This run uses the ASAP7 PDK with modified .lib files. The gates' delay, capacitance and power values were changed, so the results differ from those of the original ASAP7. The other PDK files (.lef, .gds, wire RC) are unchanged.

==> config.mk <==
export PLATFORM = asap7
export DESIGN_NAME = parity_check_shifter_flat
export DESIGN_NICKNAME = d
export VERILOG_FILES = /design/src/rtl/parity_check_shifter_if.sv /design/src/rtl/parity_check_shifter.sv /design/src/flat_wrapper.sv
export SDC_FILE = /design/constraint.sdc
export NUM_CORES = 1
export LEC_CHECK = 0
export BUFFER_PORTS_ARGS = -buffer_cell BUFx2_ASAP7_75t_R
export CAP_MARGIN = 20
export CELL_PAD_IN_SITES_DETAIL_PLACEMENT = 1
export CELL_PAD_IN_SITES_GLOBAL_PLACEMENT = 2
export CORE_MARGIN = 1.2
export CORE_UTILIZATION = 30
export CORNER = TC
export DETAILED_ROUTE_END_ITERATION = 10
export PLACE_DENSITY = 0.79
export SYNTH_ARGS = -nofsm -noshare
export SYNTH_HDL_FRONTEND = slang
export SYNTH_SLANG_ARGS = --single-unit
export TC_NLDM_LIB_FILES = /design/modified/asap7sc7p5t_AO_RVT_TT_nldm_211120.lib /design/modified/asap7sc7p5t_INVBUF_RVT_TT_nldm_220122.lib /design/modified/asap7sc7p5t_OA_RVT_TT_nldm_211120.lib /design/modified/asap7sc7p5t_SIMPLE_RVT_TT_nldm_211120.lib /design/modified/asap7sc7p5t_SEQ_RVT_TT_nldm_220123.lib
==> constraint.sdc <==
# times in ps, capacitances in fF
create_clock -name clk -period 340 [get_ports clk]
set_input_delay 68 -clock clk [delete_from_list [all_inputs] [get_ports clk]]
set_output_delay 68 -clock clk [all_outputs]
set_load 1 [all_outputs]
==> src/rtl/parity_check_shifter_if.sv <==
// -----------------------------------------------------------------------------
// parity_check_shifter_if
//   Groups the two handshaked sides of the parity check shifter. The word
//   input (in_*) and the serial output (ser_*) each have a valid/ready pair.
//
//   Signals
//     in_valid   : upstream presents in_word / in_control
//     in_ready   : block can take a word this cycle
//     in_word    : encoded word {d6,d5,d4,p,d3,d2,d1,d0}
//     in_control : encoding mode the word was produced with
//     ser_valid  : ser_data carries a frame bit
//     ser_ready  : downstream takes ser_data this cycle
//     ser_data   : current serial bit
//     ser_first  : first bit of a frame, qualified by ser_valid
//
//   Modports
//     slave  : the parity check shifter itself
//     master : the environment (encoder upstream plus serial link downstream)
// -----------------------------------------------------------------------------
interface parity_check_shifter_if;
  logic       in_valid;
  logic       in_ready;
  logic [7:0] in_word;
  logic       in_control;
  logic       ser_valid;
  logic       ser_ready;
  logic       ser_data;
  logic       ser_first;

  modport slave (
    input  in_valid,
    input  in_word,
    input  in_control,
    input  ser_ready,
    output in_ready,
    output ser_valid,
    output ser_data,
    output ser_first
  );

  modport master (
    output in_valid,
    output in_word,
    output in_control,
    output ser_ready,
    input  in_ready,
    input  ser_valid,
    input  ser_data,
    input  ser_first
  );
endinterface

==> src/rtl/parity_check_shifter.sv <==
// -----------------------------------------------------------------------------
// parity_check_shifter
//   Downstream consumer of the majority-bit encoder. Takes 8-bit encoded words,
//   recomputes the check bit at position 4, tracks mismatch and word
//   statistics, and serialises the 7 recovered data bits with backpressure.
//
//   Parameters
//     CNT_W     : width of err_count / word_count
//     MSB_FIRST : 1 = emit d6 first, 0 = emit d0 first
//
//   Ports
//     clk        : system clock, rising edge
//     rst_n      : asynchronous active-low reset
//     bus        : handshake interface (slave side), see parity_check_shifter_if
//     clr_cnt    : synchronous clear of both counters
//     err_flag   : check-bit mismatch of the last accepted word
//     err_count  : saturating count of mismatched words
//     word_count : wrapping count of accepted words
// -----------------------------------------------------------------------------
module parity_check_shifter #(
  parameter int CNT_W     = 8,
  parameter bit MSB_FIRST = 1'b1
) (
  input  logic                   clk,
  input  logic                   rst_n,
  parity_check_shifter_if.slave  bus,
  input  logic                   clr_cnt,
  output logic                   err_flag,
  output logic [CNT_W-1:0]       err_count,
  output logic [CNT_W-1:0]       word_count
);

  typedef enum logic {
    IDLE  = 1'b0,
    SHIFT = 1'b1
  } state_t;

  localparam logic [2:0] LAST_IDX = 3'd6;

  // Majority vote over d5..d0 (d6 is not covered by the check bit).
  // Mode 0 flags a zero majority, mode 1 a one majority; a 3/3 tie gives 0.
  function automatic logic expected_check(input logic [5:0] bits, input logic mode);
    logic [2:0] ones;
    ones = 3'd0;
    for (int i = 0; i < 6; i++) begin
      ones = ones + {2'b00, bits[i]};
    end
    if (mode) begin
      expected_check = (ones > 3'd3);
    end else begin
      expected_check = (ones < 3'd3);
    end
  endfunction

  function automatic logic [CNT_W-1:0] sat_inc(input logic [CNT_W-1:0] v);
    if (v == {CNT_W{1'b1}}) begin
      sat_inc = v;
    end else begin
      sat_inc = v + {{(CNT_W-1){1'b0}}, 1'b1};
    end
  endfunction

  function automatic logic [CNT_W-1:0] wrap_inc(input logic [CNT_W-1:0] v);
    wrap_inc = v + {{(CNT_W-1){1'b0}}, 1'b1};
  endfunction

  state_t           state_q,      state_d;
  logic [2:0]       idx_q,        idx_d;
  logic [6:0]       data_q,       data_d;
  logic             err_flag_q,   err_flag_d;
  logic [CNT_W-1:0] err_count_q,  err_count_d;
  logic [CNT_W-1:0] word_count_q, word_count_d;

  logic       accept;
  logic       transfer;
  logic       mismatch;
  logic [6:0] in_data;
  logic [7:0] emit_order;

  assign in_data  = {bus.in_word[7:5], bus.in_word[3:0]};
  assign mismatch = bus.in_word[4] !=
                    expected_check({bus.in_word[6:5], bus.in_word[3:0]}, bus.in_control);

  // in_ready opens on the last transfer of a frame so the next word follows
  // without a bubble; it depends only on state, index and ser_ready.
  assign bus.in_ready = (state_q == IDLE) ||
                        ((state_q == SHIFT) && (idx_q == LAST_IDX) && bus.ser_ready);
  assign accept       = bus.in_valid && bus.in_ready;
  assign transfer     = (state_q == SHIFT) && bus.ser_ready;

  // Bits rearranged so that emit_order[idx] is the idx-th bit on the wire.
  // Padded to 8 entries so every 3-bit index value is in range.
  always_comb begin
    emit_order = 8'h00;
    for (int i = 0; i < 7; i++) begin
      if (MSB_FIRST) begin
        emit_order[i] = data_q[6-i];
      end else begin
        emit_order[i] = data_q[i];
      end
    end
  end

  assign bus.ser_valid = (state_q == SHIFT);
  assign bus.ser_data  = emit_order[idx_q];
  assign bus.ser_first = (state_q == SHIFT) && (idx_q == 3'd0);

  assign err_flag   = err_flag_q;
  assign err_count  = err_count_q;
  assign word_count = word_count_q;

  // Frame sequencing: next state, index and data register.
  always_comb begin
    state_d = state_q;
    idx_d   = idx_q;
    data_d  = data_q;
    unique case (state_q)
      IDLE: begin
        if (accept) begin
          state_d = SHIFT;
          idx_d   = 3'd0;
          data_d  = in_data;
        end
      end
      SHIFT: begin
        if (transfer) begin
          if (idx_q == LAST_IDX) begin
            idx_d = 3'd0;
            if (accept) begin
              state_d = SHIFT;
              data_d  = in_data;
            end else begin
              state_d = IDLE;
            end
          end else begin
            idx_d = idx_q + 3'd1;
          end
        end
      end
      default: begin
        state_d = IDLE;
        idx_d   = 3'd0;
      end
    endcase
  end

  // Statistics: clr_cnt wins over a same-cycle increment but leaves err_flag alone.
  always_comb begin
    err_flag_d   = err_flag_q;
    err_count_d  = err_count_q;
    word_count_d = word_count_q;
    if (accept) begin
      err_flag_d   = mismatch;
      word_count_d = wrap_inc(word_count_q);
      if (mismatch) begin
        err_count_d = sat_inc(err_count_q);
      end
    end
    if (clr_cnt) begin
      err_count_d  = '0;
      word_count_d = '0;
    end
  end

  always_ff @(posedge clk or negedge rst_n) begin
    if (!rst_n) begin
      state_q      <= IDLE;
      idx_q        <= 3'd0;
      data_q       <= 7'd0;
      err_flag_q   <= 1'b0;
      err_count_q  <= '0;
      word_count_q <= '0;
    end else begin
      state_q      <= state_d;
      idx_q        <= idx_d;
      data_q       <= data_d;
      err_flag_q   <= err_flag_d;
      err_count_q  <= err_count_d;
      word_count_q <= word_count_d;
    end
  end

endmodule

==> src/flat_wrapper.sv <==
// flat-port wrapper written by rule: the top's interface ports become plain ports
module parity_check_shifter_flat 
#(
  parameter int CNT_W     = 8,
  parameter bit MSB_FIRST = 1'b1
)
  (clk, rst_n, clr_cnt, err_flag, err_count, word_count, bus_in_valid, bus_in_word, bus_in_control, bus_ser_ready, bus_in_ready, bus_ser_valid, bus_ser_data, bus_ser_first);
  parity_check_shifter_if bus_i ();
  input  logic clk;
  input  logic rst_n;
  input  logic clr_cnt;
  output logic err_flag;
  output logic [CNT_W-1:0] err_count;
  output logic [CNT_W-1:0] word_count;
  input wire logic [$bits(bus_i.in_valid)-1:0] bus_in_valid;
  input wire logic [$bits(bus_i.in_word)-1:0] bus_in_word;
  input wire logic [$bits(bus_i.in_control)-1:0] bus_in_control;
  input wire logic [$bits(bus_i.ser_ready)-1:0] bus_ser_ready;
  output wire logic [$bits(bus_i.in_ready)-1:0] bus_in_ready;
  output wire logic [$bits(bus_i.ser_valid)-1:0] bus_ser_valid;
  output wire logic [$bits(bus_i.ser_data)-1:0] bus_ser_data;
  output wire logic [$bits(bus_i.ser_first)-1:0] bus_ser_first;
  assign bus_i.in_valid = bus_in_valid;
  assign bus_i.in_word = bus_in_word;
  assign bus_i.in_control = bus_in_control;
  assign bus_i.ser_ready = bus_ser_ready;
  assign bus_in_ready = bus_i.in_ready;
  assign bus_ser_valid = bus_i.ser_valid;
  assign bus_ser_data = bus_i.ser_data;
  assign bus_ser_first = bus_i.ser_first;
  parity_check_shifter #(.CNT_W(CNT_W), .MSB_FIRST(MSB_FIRST)) u_core (.clk(clk), .rst_n(rst_n), .bus(bus_i), .clr_cnt(clr_cnt), .err_flag(err_flag), .err_count(err_count), .word_count(word_count));
endmodule
==> asap7_excerpts/config.mk <==
# Some lines of asap7/config.mk
# A value set with ?= is a default, which the design's own settings replace.
export DONT_USE_CELLS          = *x1p*_ASAP7* *xp*_ASAP7*
export DONT_USE_CELLS          += SDF* ICG*
export IO_PLACER_H             ?= M4
export IO_PLACER_V             ?= M5
export PLACE_DENSITY ?= 0.60
export MIN_ROUTING_LAYER       ?= M2
export MIN_CLK_ROUTING_LAYER   ?= M4
export MAX_ROUTING_LAYER       ?= M7
==> asap7_excerpts/tech.lef <==
# Some lines of asap7/lef/asap7_tech_1x_201209.lef
LAYER M1
  TYPE ROUTING ;
  DIRECTION VERTICAL ;
  PITCH 0.036 ;
  WIDTH 0.018 ;
END M1
LAYER M2
  TYPE ROUTING ;
  DIRECTION HORIZONTAL ;
  WIDTH 0.018 ;
  PITCH 0.045 0.036 ;
END M2
LAYER M3
  TYPE ROUTING ;
  DIRECTION VERTICAL ;
  PITCH 0.036 ;
  WIDTH 0.018 ;
END M3
LAYER M4
  TYPE ROUTING ;
  DIRECTION HORIZONTAL ;
  PITCH 0.048 ;
  WIDTH 0.024 ;
END M4
LAYER M5
  TYPE ROUTING ;
  DIRECTION VERTICAL ;
  PITCH 0.048 ;
  WIDTH 0.024 ;
END M5
LAYER M6
  TYPE ROUTING ;
  DIRECTION HORIZONTAL ;
  PITCH 0.064 ;
  WIDTH 0.032 ;
END M6
LAYER M7
  TYPE ROUTING ;
  DIRECTION VERTICAL ;
  PITCH 0.064 ;
  WIDTH 0.032 ;
  TYPE ROUTING ;
  DIRECTION VERTICAL ;
END M7
# Some lines of asap7/lef/asap7sc7p5t_28_R_1x_220121a.lef
SITE asap7sc7p5t
  CLASS CORE ;
  SIZE 0.054 BY 0.270 ;
END asap7sc7p5t
==> asap7_excerpts/setRC.tcl <==
# Some lines of asap7/setRC.tcl
# kohm/um and fF/um, for estimates until the routed wires are extracted.
set_layer_rc -layer M2 -resistance 4.62311E-02 -capacitance 1.84542E-01
set_layer_rc -layer M3 -resistance 3.63251E-02 -capacitance 1.53955E-01
set_layer_rc -layer M4 -resistance 2.03083E-02 -capacitance 1.89434E-01
set_layer_rc -layer M5 -resistance 1.93005E-02 -capacitance 1.71593E-01
set_layer_rc -layer M6 -resistance 1.18619E-02 -capacitance 1.76146E-01
set_layer_rc -layer M7 -resistance 1.25311E-02 -capacitance 1.47030E-01
set_wire_rc -signal -resistance 3.23151E-02 -capacitance 1.73323E-01
set_wire_rc -clock -resistance 5.13971E-02 -capacitance 1.44549E-01
==> asap7_excerpts/modified/cells.lib <==
/* Modified .lib (not the original ASAP7 values) */
/* Excerpt of the modified library that the flow read. Cells: for some kinds of gate, the type with
   the most total area after synthesis (run 1). Some cells of the worst setup path after synthesis
   (run 1) are included. Some of that path's arcs have their delay table, with only the index points
   near the path's slews and loads. Of an arc's conditions, only those that set its delay on the
   path are kept. The other tables are samples, cut to their first index points. All files have the
   units and conditions of the first. Other cells, attributes and tables are omitted. */
/* /design/modified/asap7sc7p5t_AO_RVT_TT_nldm_211120.lib (modified) */
library (asap7sc7p5t_AO_RVT_TT_nldm_211120) {
  delay_model : table_lookup;
  capacitive_load_unit (1,ff);
  leakage_power_unit : "1pW";
  time_unit : "1ps";
  voltage_unit : "1V";
  input_threshold_pct_fall : 50;
  input_threshold_pct_rise : 50;
  nom_voltage : 0.7;
  output_threshold_pct_fall : 50;
  output_threshold_pct_rise : 50;
  slew_lower_threshold_pct_fall : 10;
  slew_lower_threshold_pct_rise : 10;
  slew_upper_threshold_pct_fall : 90;
  slew_upper_threshold_pct_rise : 90;
  lu_table_template (delay_template_7x7_x1) {
    variable_1 : input_net_transition;
    variable_2 : total_output_net_capacitance;
  }
  power_lut_template (power_template_7x7_x1) {
    variable_1 : input_transition_time;
    variable_2 : total_output_net_capacitance;
  }
  cell (AO21x1_ASAP7_75t_R) {
    area : 0.08748;
    leakage_power () {
      value : 118.906;
    }
    pin (Y) {
      direction : output;
      function : "(A1 * A2) + (B)";
      timing () {
        related_pin : "A2";
        timing_sense : positive_unate;
        timing_type : combinational;
        cell_fall (delay_template_7x7_x1) {
          index_1 ("5, 10");
          index_2 ("1.44, 2.88, 5.76");
          values ( \
            "14.4644, 17.9162, 24.2831", \
            "15.4051, 18.7882, 25.1591" \
          );
        }
      }
      internal_power () {
        related_pin : "B";
        when : "(!A1 * !A2)";
        rise_power (power_template_7x7_x1) {
          index_1 ("5, 10");
          index_2 ("0.72, 1.44, 2.88");
          values ( \
            "0.0626646, 0.0651781, 0.0672359", \
            "0.0600854, 0.0624569, 0.0645904" \
          );
        }
      }
    }
    pin (A1) {
      direction : input;
      capacitance : 0.66167;
    }
    pin (A2) {
      direction : input;
      capacitance : 0.678324;
    }
    pin (B) {
      direction : input;
      capacitance : 0.679177;
    }
  }
}
/* /design/modified/asap7sc7p5t_INVBUF_RVT_TT_nldm_220122.lib (modified) */
library (asap7sc7p5t_INVBUF_RVT_TT_nldm_211120) {
  lu_table_template (delay_template_7x7_x1) {
    variable_1 : input_net_transition;
    variable_2 : total_output_net_capacitance;
  }
  power_lut_template (power_template_7x7_x1) {
    variable_1 : input_transition_time;
    variable_2 : total_output_net_capacitance;
  }
  cell (BUFx6f_ASAP7_75t_R) {
    area : 0.1458;
    leakage_power () {
      value : 401.087;
    }
    pin (Y) {
      direction : output;
      function : "A";
      timing () {
        related_pin : "A";
        timing_sense : positive_unate;
        timing_type : combinational;
        cell_rise (delay_template_7x7_x1) {
          index_1 ("5, 10, 20, 40");
          index_2 ("2.88, 5.76, 11.52, 23.04");
          values ( \
            "9.98845, 11.6351, 14.5268, 19.9309", \
            "11.1655, 12.8088, 15.7046, 21.1083", \
            "13.4133, 15.0499, 17.9337, 23.3326", \
            "16.803, 18.4897, 21.4052, 26.831" \
          );
        }
      }
    }
    pin (A) {
      direction : input;
      capacitance : 1.52764;
    }
  }
  cell (INVx1_ASAP7_75t_R) {
    area : 0.04374;
    leakage_power () {
      value : 53.7167;
    }
    pin (Y) {
      direction : output;
      function : "!A";
      timing () {
        related_pin : "A";
        timing_sense : negative_unate;
        timing_type : combinational;
        cell_rise (delay_template_7x7_x1) {
          index_1 ("20, 40");
          index_2 ("0.72, 1.44, 2.88");
          values ( \
            "6.83999, 9.00847, 12.4871", \
            "9.25704, 12.2122, 16.6593" \
          );
        }
      }
      internal_power () {
        related_pin : "A";
        rise_power (power_template_7x7_x1) {
          index_1 ("5, 10");
          index_2 ("0.72, 1.44");
          values ( \
            "0.0936135, 0.0960629", \
            "0.0895025, 0.0918133" \
          );
        }
      }
    }
    pin (A) {
      direction : input;
      capacitance : 0.812106;
    }
  }
}
/* /design/modified/asap7sc7p5t_OA_RVT_TT_nldm_211120.lib (modified) */
library (asap7sc7p5t_OA_RVT_TT_nldm_211120) {
  lu_table_template (delay_template_7x7_x1) {
    variable_1 : input_net_transition;
    variable_2 : total_output_net_capacitance;
  }
  cell (OA211x2_ASAP7_75t_R) {
    area : 0.11664;
    leakage_power () {
      value : 188.551;
    }
    pin (Y) {
      direction : output;
      function : "(A1 * B * C) + (A2 * B * C)";
    }
    pin (A1) {
      direction : input;
      capacitance : 0.571068;
    }
    pin (A2) {
      direction : input;
      capacitance : 0.604782;
    }
    pin (B) {
      direction : input;
      capacitance : 0.46076;
    }
    pin (C) {
      direction : input;
      capacitance : 0.473211;
    }
  }
  cell (OAI21x1_ASAP7_75t_R) {
    area : 0.11664;
    pin (Y) {
      direction : output;
      function : "(!A1 * !A2) + (!B)";
      timing () {
        related_pin : "A1";
        timing_sense : negative_unate;
        timing_type : combinational;
        cell_fall (delay_template_7x7_x1) {
          index_1 ("10, 20");
          index_2 ("0.72, 1.44, 2.88");
          values ( \
            "7.02571, 8.75968, 12.1177", \
            "8.36896, 10.3979, 13.984" \
          );
        }
      }
    }
    pin (A1) {
      direction : input;
      capacitance : 1.30151;
    }
    pin (A2) {
      direction : input;
      capacitance : 1.11442;
    }
    pin (B) {
      direction : input;
      capacitance : 1.46331;
    }
  }
}
/* /design/modified/asap7sc7p5t_SIMPLE_RVT_TT_nldm_211120.lib (modified) */
library (asap7sc7p5t_SIMPLE_RVT_TT_nldm_211120) {
  lu_table_template (delay_template_7x7_x1) {
    variable_1 : input_net_transition;
    variable_2 : total_output_net_capacitance;
  }
  cell (AND2x2_ASAP7_75t_R) {
    area : 0.08748;
    pin (Y) {
      direction : output;
      function : "(A * B)";
      timing () {
        related_pin : "B";
        timing_sense : positive_unate;
        timing_type : combinational;
        cell_rise (delay_template_7x7_x1) {
          index_1 ("20, 40, 80, 160");
          index_2 ("1.44, 2.88, 5.76");
          values ( \
            "19.513, 22.4118, 27.506", \
            "23.6403, 26.61, 31.7629", \
            "29.0995, 32.1015, 37.2938", \
            "36.2764, 39.4436, 44.6696" \
          );
        }
      }
    }
    pin (A) {
      direction : input;
      capacitance : 0.502659;
    }
    pin (B) {
      direction : input;
      capacitance : 0.547375;
    }
  }
  cell (AND3x1_ASAP7_75t_R) {
    area : 0.08748;
    leakage_power () {
      value : 120.912;
    }
    pin (Y) {
      direction : output;
      function : "(A * B * C)";
    }
    pin (A) {
      direction : input;
      capacitance : 0.613345;
    }
    pin (B) {
      direction : input;
      capacitance : 0.575136;
    }
    pin (C) {
      direction : input;
      capacitance : 0.574382;
    }
  }
  cell (FAx1_ASAP7_75t_R) {
    area : 0.20412;
    leakage_power () {
      value : 294.943;
    }
    pin (CON) {
      direction : output;
      function : "(!A * !B) + (!A * !CI) + (!B * !CI)";
    }
    pin (SN) {
      direction : output;
      function : "(A * B * !CI) + (A * !B * CI) + (!A * B * CI) + (!A * !B * !CI)";
      timing () {
        related_pin : "CON";
        timing_sense : negative_unate;
        timing_type : combinational_fall;
        when : "(A * B * !CI)";
        cell_fall (delay_template_7x7_x1) {
          index_1 ("40, 80");
          index_2 ("0.72, 1.44");
          values ( \
            "17.5551, 22.2476", \
            "22.8684, 29.3264" \
          );
        }
      }
    }
    pin (A) {
      direction : input;
      capacitance : 1.80869;
    }
    pin (B) {
      direction : input;
      capacitance : 1.97674;
    }
    pin (CI) {
      direction : input;
      capacitance : 1.47952;
    }
  }
  cell (NAND2x1_ASAP7_75t_R) {
    area : 0.08748;
    leakage_power () {
      value : 97.622;
    }
    pin (Y) {
      direction : output;
      function : "(!A) + (!B)";
      timing () {
        related_pin : "A";
        timing_sense : negative_unate;
        timing_type : combinational;
        cell_rise (delay_template_7x7_x1) {
          index_1 ("5, 10, 20");
          index_2 ("0.72, 1.44, 2.88");
          values ( \
            "7.78283, 10.006, 14.3421", \
            "9.06937, 11.3655, 15.6871", \
            "11.813, 14.0659, 18.4411" \
          );
        }
      }
    }
    pin (A) {
      direction : input;
      capacitance : 0.861459;
    }
    pin (B) {
      direction : input;
      capacitance : 0.861588;
    }
  }
  cell (NOR2x1_ASAP7_75t_R) {
    area : 0.08748;
    leakage_power () {
      value : 100.937;
    }
    pin (Y) {
      direction : output;
      function : "(!A * !B)";
      timing () {
        related_pin : "A";
        timing_sense : negative_unate;
        timing_type : combinational;
        cell_rise (delay_template_7x7_x1) {
          index_1 ("5, 10");
          index_2 ("0.72, 1.44");
          values ( \
            "6.07748, 7.91469", \
            "7.06208, 8.91379" \
          );
        }
      }
    }
    pin (A) {
      direction : input;
      capacitance : 1.23167;
    }
    pin (B) {
      direction : input;
      capacitance : 1.25113;
    }
  }
  cell (OR4x1_ASAP7_75t_R) {
    area : 0.10206;
    leakage_power () {
      value : 111.922;
    }
    pin (Y) {
      direction : output;
      function : "(A) + (B) + (C) + (D)";
      timing () {
        related_pin : "A";
        timing_sense : positive_unate;
        timing_type : combinational;
        cell_rise (delay_template_7x7_x1) {
          index_1 ("5, 10, 20");
          index_2 ("0.72, 1.44");
          values ( \
            "7.693, 9.44045", \
            "8.6591, 10.3983", \
            "10.3206, 12.0608" \
          );
        }
      }
    }
    pin (A) {
      direction : input;
      capacitance : 0.739257;
    }
    pin (B) {
      direction : input;
      capacitance : 0.6843;
    }
    pin (C) {
      direction : input;
      capacitance : 0.679243;
    }
    pin (D) {
      direction : input;
      capacitance : 0.703368;
    }
  }
  cell (TIEHIx1_ASAP7_75t_R) {
    area : 0.04374;
    leakage_power () {
      value : 0.666393;
    }
    pin (H) {
      direction : output;
      function : "1";
    }
  }
  cell (XNOR2x2_ASAP7_75t_R) {
    area : 0.16038;
    leakage_power () {
      value : 298.037;
    }
    pin (Y) {
      direction : output;
      function : "(A * B) + (!A * !B)";
    }
    pin (A) {
      direction : input;
      capacitance : 0.924022;
    }
    pin (B) {
      direction : input;
      capacitance : 0.893331;
    }
  }
  cell (XOR2x2_ASAP7_75t_R) {
    area : 0.16038;
    pin (Y) {
      direction : output;
      function : "(A * !B) + (!A * B)";
      timing () {
        related_pin : "B";
        timing_sense : negative_unate;
        timing_type : combinational;
        when : "A";
        cell_rise (delay_template_7x7_x1) {
          index_1 ("10, 20, 40");
          index_2 ("1.44, 2.88");
          values ( \
            "23.3069, 25.8845", \
            "25.6628, 28.2401", \
            "29.6587, 32.2807" \
          );
        }
      }
    }
    pin (A) {
      direction : input;
      capacitance : 0.874795;
    }
    pin (B) {
      direction : input;
      capacitance : 0.923429;
    }
  }
}
/* /design/modified/asap7sc7p5t_SEQ_RVT_TT_nldm_220123.lib (modified) */
library (asap7sc7p5t_SEQ_RVT_TT_nldm_220123) {
  lu_table_template (delay_template_7x7) {
    variable_1 : input_net_transition;
    variable_2 : total_output_net_capacitance;
  }
  power_lut_template (passive_power_template_7x1) {
    variable_1 : input_transition_time;
  }
  cell (DFFASRHQNx1_ASAP7_75t_R) {
    area : 0.37908;
    leakage_power () {
      value : 406.863;
    }
    pin (QN) {
      direction : output;
      function : "IQN";
      timing () {
        related_pin : "CLK";
        timing_sense : non_unate;
        timing_type : rising_edge;
        cell_rise (delay_template_7x7) {
          index_1 ("5, 10, 20");
          index_2 ("0.72, 1.44, 2.88");
          values ( \
            "28.2073, 31.0599, 35.7509", \
            "29.1559, 32.0076, 36.7017", \
            "31.0014, 33.8626, 38.5516" \
          );
        }
      }
    }
    pin (CLK) {
      direction : input;
      capacitance : 0.560108;
      internal_power () {
        when : "(!D * !RESETN * !SETN * !QN)";
        rise_power (passive_power_template_7x1) {
          index_1 ("5, 10, 20");
          values ( \
            "0.226962, 0.224492, 0.220344" \
          );
        }
      }
    }
    pin (D) {
      direction : input;
      capacitance : 0.679632;
    }
    pin (RESETN) {
      direction : input;
      capacitance : 0.895146;
    }
    pin (SETN) {
      direction : input;
      capacitance : 1.30613;
    }
    ff (IQN,IQNN) {
      clear : "!SETN";
      clocked_on : "CLK";
      next_state : "!D";
      preset : "!RESETN";
    }
  }
}
# results with the modified .lib
==> After elaboration in Yosys (flattened, before gate mapping) <==
Cells that the tools add are included.
{ "totals": {"output_inout_bits": 21, "elab_cells": 58, "ff_bits": 28, "inputBits": 14} }
{ "classes": {"n_reduce_logical": 12, "n_addsub": 8, "n_mux": 21, "n_lt_le_gt_ge": 3, "n_eq_ne": 7, "bitwise": 1} }
{ "op_table": {"columns": ["op", "n"], "rows": [
  ["$mux W8", 6],
  ["$mux W7", 3],
  ["$add A8 B1 Y8 const B", 2],
  ["$pmux W7 S2", 1],
  ["$add A3 B1 Y3", 4],
  ["$mux W3", 3],
  ["$eq A8 B8 Y1 const B", 1],
  ["$ne A2 B2 Y1 const B", 3],
  ["$pmux W3 S2", 1],
  ["$logic_and A1 B1 Y1", 5],
  ["$mux W1", 5],
  ["$lt A3 B4 Y1 const B", 1],
  ["$reduce_and A2 Y1", 2],
  ["$reduce_bool A2 Y1", 2],
  ["$add A3 B1 Y3 const B", 1],
  ["$bmux W1 S3", 1],
  ["$eq A3 B3 Y1 const B", 1],
  ["$gt A3 B2 Y1 const B", 1],
  ["$logic_not A3 Y1", 1],
  ["$lt A3 B2 Y1 const B", 1],
  ["$reduce_and A3 Y1", 1],
  ["$add A1 B1 Y2", 1],
  ["$ne A2 B1 Y1 const B", 1],
  ["$pmux W1 S2", 1],
  ["other kinds (3)", 3]
]} }

==> Depth between registers and ports, before layout <==
Gate-level depths: netlist (run 1).
{ "depth": {"word_depth": 11, "depth_mapped": 11, "mapped_depth_nobuf": 10} }

==> Least setup slack after synthesis (run 1) <==
Ideal clock, no wire load.
{ "synth_timing": {"path_type": "in2reg", "from": "input port bus_in_word[1]", "to": "register u_core.err_count_q[1] (netlist: u_core.err_count[1])", "t_arrival_ps": 327.3, "setup_slack_ps": 7.9, "stages": 11, "required_time_ps": 335.2, "path_cell_list": "XOR2x2 FAx1 INVx1 FAx1 AND2x2 AOI21x1 AO21x1 XOR2x2 BUFx6f OAI21x1 OA211x2"} }
{ "synth_via": {"elab_chain_cells": 10} }
{ "synth_lines": {"columns": ["item", "line", "text"], "rows": [
  ["from (decl)", "flat_wrapper.sv:16", "input wire logic [$bits(bus_i.in_word)-1:0] bus_in_word;"],
  ["$add A1 B1 Y2 *", "parity_check_shifter.sv:46", "ones = ones + {2'b00, bits[i]};"],
  ["$add A3 B1 Y3 * (4 in a row)", "parity_check_shifter.sv:46", null],
  ["$lt A3 B2 Y1 or $gt A3 B2 Y1 (tied branches)", "parity_check_shifter.sv:51, parity_check_shifter.sv:49", null],
  ["$mux W1 *", "parity_check_shifter.sv:48", "if (mode) begin"],
  ["$ne A1 B1 Y1 *", "parity_check_shifter.sv:81", "assign mismatch = bus.in_word[4] !="],
  ["$reduce_bool A2 Y1 (no line) *", null, null],
  ["$reduce_and A3 Y1 (no line) *", null, null],
  ["to (signal assigned)", "parity_check_shifter.sv:178", "err_count_q <= err_count_d;"],
  ["to (decl)", "parity_check_shifter.sv:71", "logic [CNT_W-1:0] err_count_q, err_count_d;"]
]} }
Every way passes the cells marked *; elsewhere a longest branch is shown, timed or not.
A chain may end at the register's enable or synchronous reset.

==> Final worst setup path (run 1) <==
{ "layout_timing": {"from": "input port bus_in_word[1]", "to": "register u_core.err_count_q[2] (netlist: u_core.err_count[2])"} }
Same word-level chain as after synthesis.

==> The excerpt's cells in the synthesized netlist (run 1) <==
{ "synth_cells_by_type": {"columns": ["cell", "n", "area_um2"], "rows": [
  ["DFFASRHQNx1", 28, 10.614],
  ["AO21x1", 19, 1.662],
  ["INVx1", 29, 1.268],
  ["OA211x2", 7, 0.816],
  ["NOR2x1", 9, 0.787],
  ["AND3x1", 8, 0.700],
  ["NAND2x1", 8, 0.700],
  ["OAI21x1", 6, 0.700],
  ["XNOR2x2", 4, 0.642],
  ["OR4x1", 6, 0.612],
  ["AND2x2", 6, 0.525],
  ["BUFx6f", 3, 0.437],
  ["FAx1", 2, 0.408],
  ["XOR2x2", 2, 0.321],
  ["TIEHIx1", 1, 0.044],
  ["other types (16)", 37, 4.199],
  ["total", 175, 24.436]
]} }

==> Worst setup path after synthesis (run 1), arc by arc <==
Ideal clock, no wire load.
{ "synth_path_start": {"path_type": "in2reg", "port_arrival_ps": 68.0} }
{ "synth_path_arcs": {"columns": ["cell", "arc", "edges", "input_slew_ps", "fanout", "output_load_fF", "cell_delay_ps"], "rows": [
  ["XOR2x2", "B -> Y", "rise -> fall", 0.0, 1, 1.48, 17.4],
  ["FAx1", "CI -> CON", "fall -> rise", 8.2, 3, 2.45, 32.0],
  ["FAx1", "CON -> SN", "rise -> fall", 59.4, 1, 0.81, 20.8],
  ["INVx1", "A -> Y", "fall -> rise", 25.7, 1, 1.48, 10.0],
  ["FAx1", "CI -> SN", "rise -> rise", 11.6, 2, 1.96, 56.1],
  ["AND2x2", "B -> Y", "rise -> rise", 63.8, 1, 1.15, 26.3],
  ["AOI21x1", "A2 -> Y", "rise -> fall", 9.9, 1, 0.68, 5.9],
  ["AO21x1", "A2 -> Y", "fall -> fall", 7.1, 2, 1.71, 15.5],
  ["XOR2x2", "B -> Y", "fall -> rise", 10.7, 3, 2.66, 25.7],
  ["BUFx6f", "A -> Y", "rise -> rise", 12.1, 10, 9.28, 15.1],
  ["OAI21x1", "A1 -> Y", "rise -> fall", 12.2, 1, 0.45, 6.7],
  ["OA211x2", "B -> Y", "fall -> fall", 10.5, 1, 0.68, 27.9]
]} }
{ "synth_path_end": {"t_arrival_ps": 327.3, "required_time_ps": 335.2, "setup_slack_ps": 7.9} }

# results with the modified .lib
==> results.py, run 1 <==
metrics = {
    "yosys": {
        "synth.largest_area_cell": "DFFASRHQNx1",
        "yosys-top-cells-area": "DFFASRHQNx1 43%, AO21x1 6.8%, INVx1 5.2%",
        "yosysSeqAreaShare": 0.434,
        "yosys.cell_types.count": 31,
        "avgSynthCellArea_um2": 0.140,
        "yosys_warnings": 1,
        "synth_cells": 175,
        "ys_ff_latch": 28,
        "syn_area_um2": 24.4,
        "yosysTopAreaCellShare": 0.434,
    },
    "pwr": {
        "p_comb_frac": 0.429,
        "clock_power_share": 0.168,
        "switching_power_uw": 130,
        "swShare": 0.460,
        "vdd_drop_max_mv": 2.55,
        "p_leak_uw": 0.0246,
        "power.density_nw_per_um2": 9300,
        "seq_power_share": 0.403,
        "p_int_uw": 152,
    },
    "sta": {
        "holdWs_ps": 31.1,
        "worstMarginPinSlew_ps": 104,
        "maxSlewHeadroom": 0.676,
        "setup_viol": 0,
        "fin_worst_skew_ps": 4.01,
        "rsz0062_at_grt": "false",
        "post-route-min-period_ps": 326,
        "slew_violations": 0,
        "fmax_ghz": 3.07,
        "hold_viol": 0,
        "min_period_over_period": 0.958,
    },
    "status": {
        "status": "finished, final reports clean",
    },
    "critical_path": {
        "cp-start-kind": "input pin",
        "crit_fanout": 6,
        "cp.arrival_ps": 353,
        "worstPathRequired_ps": 367,
        "worstReg2RegEnd": "u_core.word_count[7]",
        "ff2ff_path_depth": 7,
        "reg2reg_from": "u_core.idx_q[0]",
        "reg2reg_slack_ps": 116,
        "worstSetupPathType": "in2reg",
        "end_kind": "flip-flop",
    },
    "clock_tree": {
        "htreeDepth": 1,
        "cts-resized-gates": 0,
        "root_buffer": "BUFx2",
        "clockBufferDepth": 2,
        "clkTransAtPathRegs_ps": 37,
        "cts_setup_buffers": 0,
        "cts_sinks": 28,
        "cts_tree": "built",
        "clock_latency_ps": 37,
        "numCtsBuffers": 3,
        "cts_hold_buf": 0,
    },
    "min_path": {
        "hold_path_end": "u_core.err_count[7]",
        "holdPathStages": 1,
        "worstHoldPathType": "reg2reg",
        "hp-start": "u_core.err_count[7]",
    },
    "global_route": {
        "overflow": 0,
        "grt_max_degree": 29,
        "grt_first_pass_wirelength_um": 779,
        "grt_pass1_vias": 1699,
        "grtUsageTotal": 0.0450,
    },
    "cells_and_area": {
        "area_growth_pct": 24.1,
        "nets": 257,
        "nFillCells": 497,
        "finish.utilization": 0.392,
        "drive_above_1_share": 0.317,
        "n_antenna_cell": 0,
        "multi_input_area_um2": 11.8,
        "regArea_um2": 10.6,
    },
    "place": {
        "io_buffers": 34,
        "gp_congestion": 0.548,
        "post-dp-hpwl_um": 383,
    },
    "floorplanning": {
        "initial_utilization": 0.316,
        "core_um2": 77.4,
        "rows": 32,
        "die_area_um2": 131,
        "fp.dieW_um": 11.4,
        "ios": 35,
        "die_height_um": 11.4,
    },
    "route": {
        "postRouteAntennaNets": 0,
        "post_drt_wl_per_cell_um": 1.55,
        "viasPerCell": 5.73,
        "drtIter0Drc": 41,
        "dr.pass1.iters": 3,
        "drc": 0,
        "num_vias": 1742,
        "totalWireLength_um": 471,
    },
    "run": {
        "drv_cap": 0,
    },
}
-- cell usage after synthesis --
library cell and count:
TIEHIx1 1, AND3x2 1, BUFx2 2, BUFx6f 3, AOI21x1 4, DFFASRHQNx1 28, AOI211x1 1, XNOR2x2 4
OAI21x1 6, AO31x2 1, AO21x2 1, OR5x1 4, XOR2x2 2, AND2x2 6, OA211x2 7, AND2x4 2
BUFx3 2, AND3x1 8, FAx1 2, OR3x1 6, AO21x1 19, NAND2x1 8, OA21x2 5, INVx1 29
OR2x2 1, OAI22x1 2, OR4x1 6, AND4x1 3, NAND2x2 1, NOR2x1 9, XNOR2x1 1
-- placed cells by master, fill, tap and decap left out, drive strengths merged, types with 2 or more instances in the layout --
cell	n
AND2	8
AND3	9
AND4	3
AO21	20
AOI21	4
BUF	45
DFFASRHQN	28
FA	2
INV	29
NAND2	9
NOR2	9
OA21	5
OA211	7
OAI21	6
OAI22	2
OR3	6
OR4	6
OR5	4
TIEHI	28
XNOR2	5
XOR2	2
-- layout make-up --
type | count | share of cell area
multi-input cells | 110 | 0.388
flip-flops and latches | 28 | 0.350
repair buffers | 41 | 0.106
well taps | 64 | 0.0615
inverters | 29 | 0.0418
tie cells | 28 | 0.0404
clock buffers | 4 | 0.0130
-- sequential cells by signal, summed over array words and instances, names as in the netlist --
signal                flops
u_core.word_count         8
u_core.err_flag           1
u_core.idx_q              3
u_core.err_count          8
u_core.data_q             7
u_core.bus.ser_valid      1
-- layer usage --
| layer | up-vias | global-route usage | wire length, µm |
|---|---|---|---|
| M7 | - | 0 | 0 |
| M5 | 0 | 0.0164 | 18 |
| M6 | 0 | 0 | 0 |
| M2 | 965 | 0.104 | 201 |
| M1 | 685 | - | - |
| M3 | 74 | 0.0853 | 215 |
| M4 | 18 | 0.0149 | 35 |
-- critical path, stage by stage --
cell and delay, ps:
BUFx2 12, XOR2x2 19, FAx1 56, INVx1 11, FAx1 63, AND2x2 29, AOI21x1 8, AO21x1 16
XOR2x2 24, BUFx6f 15, OAI21x1 9, OA211x2 21
-- through the flow --
stage | TNS [ps] | area (µm²) | power (µW) | std cells | setup slack, ps
after CTS | 0 | 30.3 | 285 | 304 | 13.8
after floorplan | 0 | 25.6 | 218 | 202 | 7.92
after detailed placement | -176 | 29.9 | 239 | 300 | -23.8
after global placement | -125 | 29.9 | 238 | 300 | -17.1
final | 0 | 30.3 | 282 | 304 | 14.3
after global routing | 0 | 30.3 | 296 | 304 | 1.66
-- worst max path at each step --
stage                    from                   to  slack [ps]  depth (start not counted)
2_1_floorplan  bus_in_word[1]  u_core.err_count[1]           8                         11
6_report       bus_in_word[1]  u_core.err_count[2]          14                         12
3_3_place_gp   bus_in_word[1]  u_core.err_count[2]         -17                         12
5_1_grt        bus_in_word[1]  u_core.err_count[3]           2                         12
3_5_place_dp   bus_in_word[1]  u_core.err_count[2]         -24                         12
4_1_cts        bus_in_word[1]  u_core.err_count[2]          14                         12
-- power groups by stage --
stage | registers (µW) | clock network (µW) | logic [µW]
floorplan | 101 | 0 | 117
global placement | 116 | 0 | 121
detailed placement | 116 | 0 | 122
CTS | 114 | 47.9 | 123
global route | 116 | 50.5 | 129
finish | 114 | 47.4 | 121
-- cells by family (layout without fill, tap and decap cells) --
| group | Yosys count | after routing | synth area share |
|---|---|---|---|
| simple gates | 55 | 55 | 0.215 |
| compound gates | 46 | 46 | 0.203 |
| flops | 28 | 28 | 0.434 |
| xor+xnor | 7 | 7 | 0.0465 |
| other cells | 1 | 28 | 0.00179 |
| buf+inv | 36 | 74 | 0.0829 |
| fa+ha+maj | 2 | 2 | 0.0167 |
Power figures use the tool's default switching activity.
==> inputs of run 2 (changes only) <==
- PLACE_DENSITY: 0.79 -> 0.77
- clock period: 340 -> 369 ps (I/O delays scaled with it)
# results with the modified .lib
==> run 2 against run 1 <==
  * Worst hold slack better by 0.54 ps
  * First-iteration DRC count down 12%
  * Highest routed layer unchanged
  * Critical path depth unchanged
  * Total power down 12%
  * Combinational power down 9.9%
  * Sequential share of layout area up 0.90 points
  * Die area unchanged
  * Flip-flop and latch count unchanged
  * Utilization down 0.98 points
  * Final cell count down 2.3%
  * Clock power down 25%
  * Critical path type unchanged
==> results.py, run 2 (synthesized netlist as in run 1, its figures left out) <==
metrics = {
    "clock_tree": {
        "root_buffer": "BUFx2",
        "cts_sinks": 28,
        "htreeDepth": 1,
        "numCtsBuffers": 3,
        "cts_hold_buf": 0,
        "cts_setup_buffers": 0,
        "clock_latency_ps": 37,
        "cts-resized-gates": 0,
        "cts_tree": "built",
        "clkTransAtPathRegs_ps": 34,
        "clockBufferDepth": 2,
    },
    "global_route": {
        "grt_first_pass_wirelength_um": 807,
        "grtUsageTotal": 0.0458,
        "grt_pass1_vias": 1725,
        "grt_max_degree": 29,
        "overflow": 0,
    },
    "floorplanning": {
        "initial_utilization": 0.316,
        "rows": 32,
        "die_area_um2": 131,
        "die_height_um": 11.4,
        "core_um2": 77.4,
        "ios": 35,
        "fp.dieW_um": 11.4,
    },
    "route": {
        "dr_wl_m4_um": 33,
        "routed-wl-m3_um": 215,
        "totalWireLength_um": 477,
        "drtIter0Drc": 36,
        "viasPerCell": 5.81,
        "post_drt_wl_per_cell_um": 1.61,
        "postRouteAntennaNets": 0,
        "dr.pass1.iters": 2,
        "wl_m2_um": 211,
        "num_vias": 1726,
        "drc": 0,
    },
    "cells_and_area": {
        "design_area_um2": 29.6,
        "layout_commonest_cell": "BUFx2",
        "fin_cells": 297,
        "layout_common_cells": "37 x BUFx2, 29 x INVx1, 28 x DFFASRHQNx1, 28 x TIEHIx1, 19 x AO21x1",
        "area_growth_pct": 21.0,
        "nets": 251,
        "finish.utilization": 0.382,
        "drive_above_1_share": 0.296,
        "n_antenna_cell": 0,
    },
    "pwr": {
        "switching_power_uw": 118,
        "clock_power_share": 0.142,
        "p_int_uw": 131,
        "power.density_nw_per_um2": 8430,
        "p_comb_frac": 0.438,
        "vdd_drop_max_mv": 1.66,
        "swShare": 0.472,
        "seq_power_share": 0.420,
        "p_leak_uw": 0.0237,
    },
    "critical_path": {
        "cp-start-kind": "input pin",
        "end_kind": "flip-flop",
        "cp.arrival_ps": 362,
        "ff2ff_path_depth": 7,
        "worstPathRequired_ps": 395,
        "worstSetupPathType": "in2reg",
        "crit_fanout": 10,
    },
    "sta": {
        "fmax_ghz": 2.98,
        "post-route-min-period_ps": 335,
        "rsz0062_at_grt": "false",
        "setup_viol": 0,
        "worstMarginPinSlew_ps": 102,
        "maxSlewHeadroom": 0.680,
        "hold_viol": 0,
        "min_period_over_period": 0.908,
        "fin_worst_skew_ps": 4.26,
        "slew_violations": 0,
    },
    "place": {
        "gp_congestion": 0.555,
        "place_area_um2": 29.3,
        "post-dp-hpwl_um": 380,
        "placedCellCount": 294,
        "io_buffers": 34,
    },
    "run": {
        "drv_cap": 0,
    },
    "min_path": {
        "worstHoldPathType": "reg2reg",
        "holdPathStages": 1,
    },
    "status": {
        "status": "finished, final reports clean",
    },
}
==> run 2: cell count changes in the layout (fill, tap and decap cells not counted) <==
cell / change
BUFx3: -5
BUFx8: -1
BUFx6f: -1
==> run 2: critical path, stage by stage <==
cell and delay (ps):
BUFx2 14, XOR2x2 19, FAx1 56, INVx1 11
FAx1 63, AND2x2 29, AOI21x1 8, AO21x1 16
XOR2x2 22, BUFx6f 15, OAI21x1 10, OA211x2 21
==> run 2: final timing paths <==
| kind | end | slack (ps) | startpoint |
|---|---|---|---|
| max | u_core.err_count[3] | 34 | bus_in_word[1] |
| min | u_core.err_count[7] | 32 | u_core.err_count[7] |
| max reg2reg | u_core.word_count[7] | 143 | u_core.idx_q[0] |
| min reg2reg | u_core.err_count[7] | 32 | u_core.err_count[7] |
| max in group asynchronous | u_core.err_count[7] | 289 | rst_n |
| min in group asynchronous | u_core.data_q[1] | 56 | rst_n |
==> run 2: layout make-up <==
type,count,area (µm²)
well taps,64,1.87
clock buffers,3,0.219
multi-input cells,110,11.8
flip-flops and latches,28,10.6
repair buffers,35,2.62
fillers,488,47.9
tie cells,28,1.22
inverters,29,1.27
==> run 2: per-layer routing <==
| layer | up-vias | global-route usage | share of wire |
|---|---|---|---|
| M3 | 68 | 0.0856 | 0.45 |
| M1 | 673 | - | - |
| M5 | 0 | 0.0170 | 0.036 |
| M2 | 969 | 0.108 | 0.44 |
| M7 | - | 0 | 0 |
| M6 | 0 | 0 | 0 |
| M4 | 16 | 0.0137 | 0.069 |
==> run 2: power by group through the flow <==
| stage | sequential (µW) | clock (µW) | combinational (µW) |
|---|---|---|---|
| after CTS | 105 | 36.4 | 110 |
| after global routing | 107 | 38.7 | 116 |
| final | 105 | 35.5 | 109 |
| after floorplan | 92.9 | 0 | 108 |
| after global placement | 107 | 0 | 109 |
| after detailed placement | 107 | 0 | 110 |
==> run 2: metrics by stage <==
stage                     worst slack (ps)  power (µW)  hold slack, ps  setup TNS (ps)
after floorplan                       31.1         201            31.9               0
after global routing                  24.8         262            32.9               0
final                                 33.8         249            31.6               0
after global placement                2.52         217            33.0               0
after detailed placement             -4.21         217            33.2           -17.5
after CTS                             33.8         252            31.7               0
==> inputs of run 3 (changes only) <==
==> constraint.sdc (replaced) <==
# times in ps, capacitances in fF
create_clock -name clk -period 369 [get_ports clk]
set_input_delay 55.35 -clock clk [delete_from_list [all_inputs] [get_ports clk]]
set_output_delay 55.35 -clock clk [all_outputs]
set_load 1 [all_outputs]
# results with the modified .lib
==> run 3 against run 2 <==
  * Critical path depth down 1
  * Combinational power about the same
  * Non-clock buffer count down 1
  * Wire length rose by 1.0%
  * Clock-buffer cell count is 1 higher
==> results.py, run 3 (synthesized netlist as in run 1, its figures left out) <==
metrics = {
    "floorplanning": {
        "core_um2": 77.4,
        "fp.dieW_um": 11.4,
        "die_height_um": 11.4,
        "initial_utilization": 0.316,
        "die_area_um2": 131,
        "rows": 32,
        "ios": 35,
    },
    "critical_path": {
        "max_stage_delay_ps": 62,
        "worstPathRequired_ps": 404,
        "end_kind": "flip-flop",
        "slowest_stage": "FAx1",
        "worstSetupPathType": "in2reg",
        "cp-start-kind": "input pin",
        "cp-startpoint": "bus_in_word[1]",
        "worstReg2RegEnd": "u_core.word_count[7]",
        "critPathCapture": "u_core.err_count[6]",
        "path_cells": "BUFx2 -> XOR2x2 -> FAx1 -> INVx1 -> FAx1 -> AND2x2 -> AOI21x1 -> AO21x1 -> XOR2x2 -> OR5x1 -> OA21x2",
        "ff2ff_path_depth": 7,
        "reg2reg_slack_ps": 143,
        "reg2reg_from": "u_core.idx_q[0]",
        "crit_fanout": 12,
        "cp.arrival_ps": 354,
    },
    "route": {
        "drc": 0,
        "viasPerCell": 5.97,
        "post_drt_wl_per_cell_um": 1.62,
        "drtIter0Drc": 34,
        "postRouteAntennaNets": 0,
        "num_vias": 1772,
        "totalWireLength_um": 482,
        "dr.pass1.iters": 3,
    },
    "min_path": {
        "worstHoldPathType": "in2reg",
        "holdPathStages": 2,
    },
    "place": {
        "post-dp-hpwl_um": 373,
        "io_buffers": 34,
        "placedCellCount": 293,
        "gp_congestion": 0.554,
    },
    "clock_tree": {
        "clockBufferDepth": 2,
        "clkTransAtPathRegs_ps": 37,
        "clock_latency_ps": 37,
        "cts_hold_buf": 0,
        "cts_setup_buffers": 0,
        "cts_tree": "built",
        "numCtsBuffers": 3,
        "htreeDepth": 1,
        "root_buffer": "BUFx2",
        "cts-resized-gates": 0,
        "cts_sinks": 28,
    },
    "global_route": {
        "grt_max_degree": 29,
        "overflow": 0,
        "grt_first_pass_wirelength_um": 792,
        "grtUsageTotal": 0.0457,
        "grt_pass1_vias": 1679,
    },
    "cells_and_area": {
        "layout_common_cells": "37 x BUFx2, 29 x INVx1, 28 x DFFASRHQNx1, 28 x TIEHIx1, 19 x AO21x1",
        "fin_cells": 297,
        "area_growth_pct": 21.1,
        "n_antenna_cell": 0,
        "layout_commonest_cell": "BUFx2",
        "drive_above_1_share": 0.296,
        "nFillCells": 499,
        "nets": 250,
    },
    "sta": {
        "hold_viol": 0,
        "maxSlewHeadroom": 0.685,
        "fin_worst_skew_ps": 4.00,
        "post-route-min-period_ps": 319,
        "rsz0062_at_grt": "false",
        "final.setup.tns_ps": 0,
        "fmax_ghz": 3.13,
        "setup_viol": 0,
        "min_period_over_period": 0.865,
        "slew_violations": 0,
        "worstMarginPinSlew_ps": 101,
    },
    "pwr": {
        "power.density_nw_per_um2": 8610,
        "p_leak_uw": 0.0237,
        "vdd_drop_max_mv": 1.89,
        "total_power_uw": 255,
    },
    "status": {
        "status": "finished, final reports clean",
    },
    "run": {
        "drv_cap": 0,
    },
}
## run 3: power breakdown
group	switching (µW)	internal, µW
registers	25.5	79.2
logic	62.0	44.8
clock network	30.9	12.5
## run 3: area by class of cell
class	instances	area, µm²	share of cell area
flip-flops and latches	28	10.6	0.359
well taps	64	1.87	0.0631
clock buffers	4	0.394	0.0133
repair buffers	34	2.48	0.0837
inverters	29	1.27	0.0429
tie cells	28	1.22	0.0414
multi-input cells	110	11.8	0.397
## run 3: metrics by stage
step                      hold slack, ps  instance area, µm²  utilization  setup WS (ps)
final                               24.9                29.6        0.382           50.0
after global routing                23.7                29.6        0.382           40.4
after CTS                           23.9                29.6        0.382           50.8
after floorplan                     31.9                25.6            -           49.6
after detailed placement            33.5                29.2        0.377           10.3
after global placement              33.2                29.2        0.377           15.5
## run 3: worst max-delay path: cells and delay by family
family / cells / cell delay, ps
and+or+nand+nor: 2 / 61
AOI/OAI and AO/OA: 3 / 43
xor gates and xnor gates: 2 / 50
buffers and inverters: 2 / 25
adders and majority gates: 2 / 117
## run 3: how the worst min path moves through the flow
stage / startpoint / slack, ps / end
finish: clr_cnt / 25 / u_core.err_count[7]
global route: clr_cnt / 24 / u_core.err_count[7]
CTS: clr_cnt / 24 / u_core.err_count[7]
detailed placement: u_core.err_count[7] / 34 / u_core.err_count[7]
global placement: u_core.err_count[7] / 33 / u_core.err_count[7]
floorplan: u_core.err_count[7] / 32 / u_core.err_count[7]
## run 3: metal layers
| metal | track usage | vias up | wire length (µm) |
|---|---|---|---|
| M1 | - | 671 | - |
| M2 | 0.109 | 1010 | 206 |
| M3 | 0.0856 | 74 | 218 |
| M4 | 0.0140 | 17 | 42 |
| M5 | 0.0154 | 0 | 15 |
| M6 | 0 | 0 | 0 |
| M7 | 0 | - | 0 |
